--- config.mk ---
export PLATFORM = ihp-sg13g2
export DESIGN_NAME = nitta_to_spi_splitter
export DESIGN_NICKNAME = d
export VERILOG_FILES = /design/src/rtl/nitta_to_spi_splitter.sv
export SDC_FILE = /design/constraint.sdc
export NUM_CORES = 1
export LEC_CHECK = 0
export BUFFER_PORTS_ARGS = -buffer_cell sg13g2_buf_2
export CELL_PAD_IN_SITES_DETAIL_PLACEMENT = 0
export CELL_PAD_IN_SITES_GLOBAL_PLACEMENT = 1
export CORE_MARGIN = 25
export CORE_UTILIZATION = 35
export CTS_BUF_LIST = sg13g2_buf_4
export DETAILED_ROUTE_END_ITERATION = 8
export PLACE_DENSITY = 0.62
export SYNTH_ARGS = -nofsm -noshare
export SYNTH_HDL_FRONTEND = slang
export SYNTH_SLANG_ARGS = --single-unit
--- constraint.sdc ---
create_clock -name clk -period 1.85 [get_ports clk]
set_clock_uncertainty 0.1 [all_clocks]
set_input_delay 0.37 -clock clk [delete_from_list [all_inputs] [get_ports clk]]
set_output_delay 0.37 -clock clk [all_outputs]
set_load 0.05 [all_outputs]
--- src/rtl/nitta_to_spi_splitter.sv ---
// Splits each DATA_WIDTH NITTA word into SPI_DATA_WIDTH subframes, MSB first,
// advancing one subframe per rising edge of spi_ready; one extra word may be queued.
module nitta_to_spi_splitter #(
  parameter int DATA_WIDTH     = 32,
  parameter int ATTR_WIDTH     = 4,
  parameter int SPI_DATA_WIDTH = 8
) (
  input  logic                      clk,
  input  logic                      rst,
  input  logic                      nitta_ready,
  input  logic [DATA_WIDTH-1:0]     from_nitta,
  input  logic                      spi_ready,
  output logic                      splitter_ready,
  output logic [SPI_DATA_WIDTH-1:0] to_spi,
  output logic                      busy,
  output logic                      overflow
);

  localparam int SUBFRAME_NUMBER = DATA_WIDTH / SPI_DATA_WIDTH;
  localparam int CNT_W           = $clog2(SUBFRAME_NUMBER) + 1;

  if (ATTR_WIDTH < 1 || DATA_WIDTH % SPI_DATA_WIDTH != 0 || SUBFRAME_NUMBER < 2) begin : g_bad_params
    $error("nitta_to_spi_splitter: illegal parameter combination");
  end

  typedef enum logic {IDLE, SEND} state_t;

  state_t                    state, state_d;
  logic [DATA_WIDTH-1:0]     shift_reg, shift_d;
  logic [CNT_W-1:0]          remaining, remaining_d;
  logic [DATA_WIDTH-1:0]     pending, pending_d;
  logic                      pending_valid, pending_valid_d;
  logic                      spi_ready_q;
  logic [SPI_DATA_WIDTH-1:0] to_spi_d;
  logic                      splitter_ready_d, overflow_d, busy_d;
  logic                      spi_edge, last_edge, direct_load, load;
  logic [DATA_WIDTH-1:0]     load_word;

  assign spi_edge  = spi_ready & ~spi_ready_q;
  assign last_edge = (state == SEND) && spi_edge && (remaining == '0);

  always_comb begin
    state_d          = state;
    shift_d          = shift_reg;
    remaining_d      = remaining;
    pending_d        = pending;
    pending_valid_d  = pending_valid;
    to_spi_d         = to_spi;
    splitter_ready_d = 1'b0;
    overflow_d       = 1'b0;
    load             = 1'b0;
    load_word        = '0;
    direct_load      = 1'b0;

    case (state)
      IDLE: begin
        if (nitta_ready) begin
          load      = 1'b1;
          load_word = from_nitta;
        end
      end
      SEND: begin
        if (spi_edge && remaining != '0) begin
          shift_d          = shift_reg << SPI_DATA_WIDTH;
          to_spi_d         = shift_reg[DATA_WIDTH-1-SPI_DATA_WIDTH -: SPI_DATA_WIDTH];
          remaining_d      = remaining - CNT_W'(1);
          splitter_ready_d = 1'b1;
        end else if (last_edge) begin
          if (pending_valid) begin
            load            = 1'b1;
            load_word       = pending;
            pending_valid_d = 1'b0;
          end else if (nitta_ready) begin
            load        = 1'b1;
            load_word   = from_nitta;
            direct_load = 1'b1;
          end else begin
            state_d = IDLE;
          end
        end
        // A pending slot being drained this cycle is free for the incoming word.
        if (nitta_ready && !direct_load) begin
          if (!pending_valid || last_edge) begin
            pending_d       = from_nitta;
            pending_valid_d = 1'b1;
          end else begin
            overflow_d = 1'b1;
          end
        end
      end
      default: state_d = IDLE;
    endcase

    if (load) begin
      shift_d          = load_word;
      to_spi_d         = load_word[DATA_WIDTH-1 -: SPI_DATA_WIDTH];
      remaining_d      = CNT_W'(SUBFRAME_NUMBER - 1);
      splitter_ready_d = 1'b1;
      state_d          = SEND;
    end

    busy_d = (state_d == SEND) | pending_valid_d;
  end

  always_ff @(posedge clk) begin
    if (rst) begin
      state          <= IDLE;
      shift_reg      <= '0;
      remaining      <= '0;
      pending        <= '0;
      pending_valid  <= 1'b0;
      spi_ready_q    <= 1'b1;
      to_spi         <= '0;
      splitter_ready <= 1'b0;
      overflow       <= 1'b0;
      busy           <= 1'b0;
    end else begin
      state          <= state_d;
      shift_reg      <= shift_d;
      remaining      <= remaining_d;
      pending        <= pending_d;
      pending_valid  <= pending_valid_d;
      spi_ready_q    <= spi_ready;
      to_spi         <= to_spi_d;
      splitter_ready <= splitter_ready_d;
      overflow       <= overflow_d;
      busy           <= busy_d;
    end
  end

endmodule

# == After elaboration in Yosys (flattened, before gate mapping) ==
# Cells that the tools add are included.
# totals
register_bits,73
elab_cells,69
output_inout_bits,11
in_bits,36
# op_classes
bitwise_logic,5
reduce_logical,16
n_mux,36
n_addsub,1
# ops
op,count
$mux W32,4
$mux W24,3
$pmux W32 S2,1
$mux W8,3
$mux W1,21
$mux W2,3
$logic_and A1 B1 Y1,4
$reduce_and A2 Y1,2
$reduce_bool A2 Y1,2
$logic_not A3 Y1,1
$not A1 Y1,3
$reduce_and A3 Y1,1
$reduce_bool A3 Y1,1
$reduce_or A3 Y1,1
$sub A3 B1 Y3 const B,1
$logic_not A1 Y1,2
$pmux W1 S2,1
$reduce_or A2 Y1,1
$and A1 B1 Y1,1
$logic_or A1 B1 Y1,1
$or A1 B1 Y1,1

# == Logic depth before layout (Yosys ltp) ==
# logic_depth
ltp_word,12
ltp_mapped,8
ltp_nobuf,7

# == Worst setup path before layout ==
# Ideal clock, no wire load.
# synth_path
path_type,input -> register
start,input spi_ready
end,register shift_reg[0]
path_buffers,1
setup_slack_ps,413
setup_ps,118
required_time_ps,1632
arrival_ps,1219
stages,8
cell_sequence,nand3b_1 > a22oi_1 > nand2b_1 > inv_2 > and3_1 > buf_2 > a22oi_1 > nand2_1
# synth_via
elab_chain_cells,8
word_cells_on_any_way,14
classes_between,mux: 7; bitwise: 1; reduce/logical: 6
# synth_lines
item,line,text
start: declaration,12,"input logic spi_ready,"
$and A1 B1 Y1 (*),39,assign spi_edge = spi_ready & ~spi_ready_q;
$logic_and A1 B1 Y1 (2 in a row),40,assign last_edge = (state == SEND) && spi_edge && (remaining == '0);
$mux W1,68,end else if (last_edge) begin
$mux W1,63,if (spi_edge && remaining != '0) begin
$pmux W1 S2,55,case (state)
$reduce_bool A2 Y1 (no source line),--,
$reduce_and A2 Y1 (no source line),--,
end signal: assignment,119,shift_reg <= shift_d;
end: declaration,29,"logic [DATA_WIDTH-1:0] shift_reg, shift_d;"
# Every way passes the cells marked *; elsewhere a longest branch is shown, timed or not.
# A chain may end at the register's enable or synchronous reset.

# == Worst setup path after layout ==
# layout_path
start,register remaining[0]
end,register shift_reg[10]
# layout_via
elab_chain_cells,7
word_cells_on_any_way,14
classes_between,mux: 7; reduce/logical: 7
# layout_lines
item,line,text
start: declaration,30,"logic [CNT_W-1:0] remaining, remaining_d;"
start signal: assignment,120,remaining <= remaining_d;
$logic_not A3 Y1,40,
$logic_and A1 B1 Y1,40,
$mux W1,68,
$mux W1,63,
$pmux W1 S2,55,
$reduce_bool A2 Y1 (no source line),--,
$reduce_and A2 Y1 (no source line),--,
# Parallel ways exist; a longest one is shown, timed or not.

==> metrics.md <==
| Metric | Value |
|---|---|
| Status | finished with violations |
| Failing checks | max-fanout violations |
| Least-Margin Pin Slew | 0.4511 ns |
| Final Util | 0.4285 |
| TritonCTS buffer count | 17 |
| Final ANT Viol Nets | 0 |
| Starting Density | 0.3560 |
| Clock tree root driver cell | buf_4 |
| Setup Viol. Count Final | 0 |
| Global-route wire length before repair | 23360 um |
| WL Metal3 | 6325 um |
| Routed wl Metal4 | 439 um |
| Die Wd | 187.6 um |
| Number of fill cells | 1202 |
| Die span in y | 187.6 um |
| Post-Synthesis Cell Area | 6628 um2 |
| Grt Metal4 use | 0.001616 |
| Clk sinks | 73 |
| Grt Metal3 use | 0.08852 |
| # rows | 36 |
| Fin. Hold Viols | 0 |
| Critical path data required time | 1.91 ns |
| R2R depth | 6 |
| Post-CTS setup buffer count | 0 |
| Setup TNS | 0 ns |
| DRT iter0 DRCs | 195 |
| Register Area | 3576 um2 |
| Post-CTS Hold Buffers | 0 |
| Top Usage Layer GRT | Metal2 |
| Period minus WS final | 1.570 ns |
| Metal2 Usage GRT | 0.1493 |
| Fin. max-slew vios | 0 |
| Warnings, synthesis | 1 |
| # Taps | 0 |
| Routed Metal2 length | 7948 um |
| Routed WL | 14760 um |
| Ant diodes | 0 |
| Drc violations | 0 |
| Slew headroom | 0.8201 |
| Seq/Total Area, Yosys | 0.5396 |
| H-tree Lvls | 4 |
| Max frequency | 636.9 MHz |
| Worst Hold Depth | 3 |
| Leakage power | 681.5 nW |
| Routability Congestion | 0.4838 |
| GRT Util Overall | 0.05830 |
| Clock Path Buffers | 2 |
| Largest net degree at the start of global routing | 17 |
| Avg Cell Area, Syn | 16.33 um2 |
| DR WL/cell | 26.26 um |
| Vias/cell | 5.820 |
| Vias in the first global route | 3444 |
| Pins over their fanout limit | 1 |
| Layout area overhead | 20.34% |
| Core ar. | 18620 um2 |
| Share of cells above drive strength 1 | 0.1263 |
| Placed Area | 7691 um2 |
| 1st-pass router iterations | 4 |
| DP Worst Slack | 0.1483 ns |
| Gr ovfl total | 0 |
| Worst reg2reg startpoint | remaining[0] |
| Max reg flops | 32 |
| Worst R2R End | shift_reg[10] |
| Clk slew on worst S/H paths | 0.04 ns |
| Cells after synthesis | 406 |
| Setup crit start kind | register |
| Setup CP Type | reg2reg |
| R2R Setup Slk | 0.28 ns |
| Post-route setup slack | 0.2800 ns |
| Max Cap Viol | 0 |
| Io pins | 47 |
| DR vias | 3271 |
| VDD IR max | 0.003756 V |
| Crit share post-route | 0.8487 |
| IO buf count | 46 |
| Most frequent cells in the layout | 84 x nand2_1, 73 x dfrbpq_1, 73 x tiehi, 50 x buf_2, 42 x buf_1 |
| DP HPWL | 11480 um |
| Worst-Skew Late Latency | 0.30 ns |
| Worst min path class | in2reg |
| RSZ-0062 raised after global routing | false |
| Most common cell after layout, fill and taps aside | nand2_1 |
| # nets final | 593 |
| Crit. End Element | register |
| FF+latch count, synth | 73 |
| Post-CTS sizing | 0 |
| CTS tree | done |
| Crit Path Max Fanout | 8 |
| Post-synth cell types | 28 |
| Crit path from | remaining[0] |
| Antenna violations before repair | 0 |
| Die Area | 35200 um2 |
| Multi-input gate area | 2765 um2 |
| Crit path DAT | 1.63 ns |
| CP endpoint | shift_reg[10] |
| Post-route cell area | 7976 um2 |
| Pwr Total | 3.307 mW |
| Cell Pwr Density | 414.6 nW/um2 |
==> metal layers <==
metal	vias to the layer above	share of wire
Metal1	1749	-
Metal2	1453	0.54
Metal3	67	0.43
Metal4	2	0.030
Metal5	-	0.0030
==> final cells by class <==
class | instances | area share
tie cells | 73 | 0.06642
clock buffers | 17 | 0.03094
flip-flops and latches | 73 | 0.4484
clock inverters | 7 | 0.004777
inverters | 4 | 0.002957
repair buffers | 94 | 0.09986
multi-input cells | 294 | 0.3467
==> cells by family after synthesis <==
| logic type | share of synthesized area |
|---|---|
| other | 0.001095 |
| flip-flops | 0.5396 |
| AND/OR/NAND/NOR | 0.2445 |
| AO/OA/AOI/OAI | 0.1704 |
| buffers and inverters | 0.04216 |
| XOR/XNOR | 0.002190 |
==> worst min-delay path by stage <==
stage | from | to
after floorplan | remaining[2] | remaining[2]
after global placement | pending[15] | pending[15]
after detailed placement | pending[1] | pending[1]
after CTS | from_nitta[6] | shift_reg[6]
after global routing | from_nitta[4] | shift_reg[4]
final | from_nitta[6] | shift_reg[6]
==> power by group <==
part | switching [mW] | total, mW | internal [mW]
logic | 0.212 | 0.322 | 0.110
clock network | 0.376 | 0.722 | 0.346
registers | 0.0349 | 2.26 | 2.23
==> worst max-delay path, cell delays in order (launching register included) <==
cell	delay [ns]
dfrbpq_1	0.22
or4_1	0.26
o21ai_1	0.14
and2_1	0.25
buf_1	0.23
a221oi_1	0.14
o21ai_1	0.10
==> cell usage after synthesis <==
cell type,count,share of area
inv_2,1,0.0011
or3_1,1,0.0019
and3_1,12,0.023
a21oi_1,39,0.053
nand3b_1,1,0.0019
nand4_1,9,0.015
xnor2_1,1,0.0022
nor2b_1,1,0.0014
or2_1,2,0.0027
buf_2,5,0.0068
a22oi_1,21,0.034
a221oi_1,24,0.053
and2_1,14,0.019
and4_1,1,0.0022
nor2_1,18,0.020
nand2_1,84,0.092
nand3_1,16,0.022
nand2b_1,9,0.012
a21o_1,5,0.0096
dfrbpq_1,73,0.54
inv_1,3,0.0025
nor3_2,1,0.0025
o21ai_1,15,0.021
or4_1,1,0.0022
nor4_1,3,0.0049
nor3_1,16,0.022
buf_1,29,0.032
tiehi,1,0.0011
==> per-stage QoR <==
stage	cells	hold slack [ns]
6_report	562	0.1479
5_1_grt	562	0.1137
4_1_cts	562	0.1312
3_5_place_dp	538	0.1939
3_3_place_gp	538	0.1883
2_1_floorplan	478	0.1732
No activity file was read; power rests on OpenSTA's default activity.
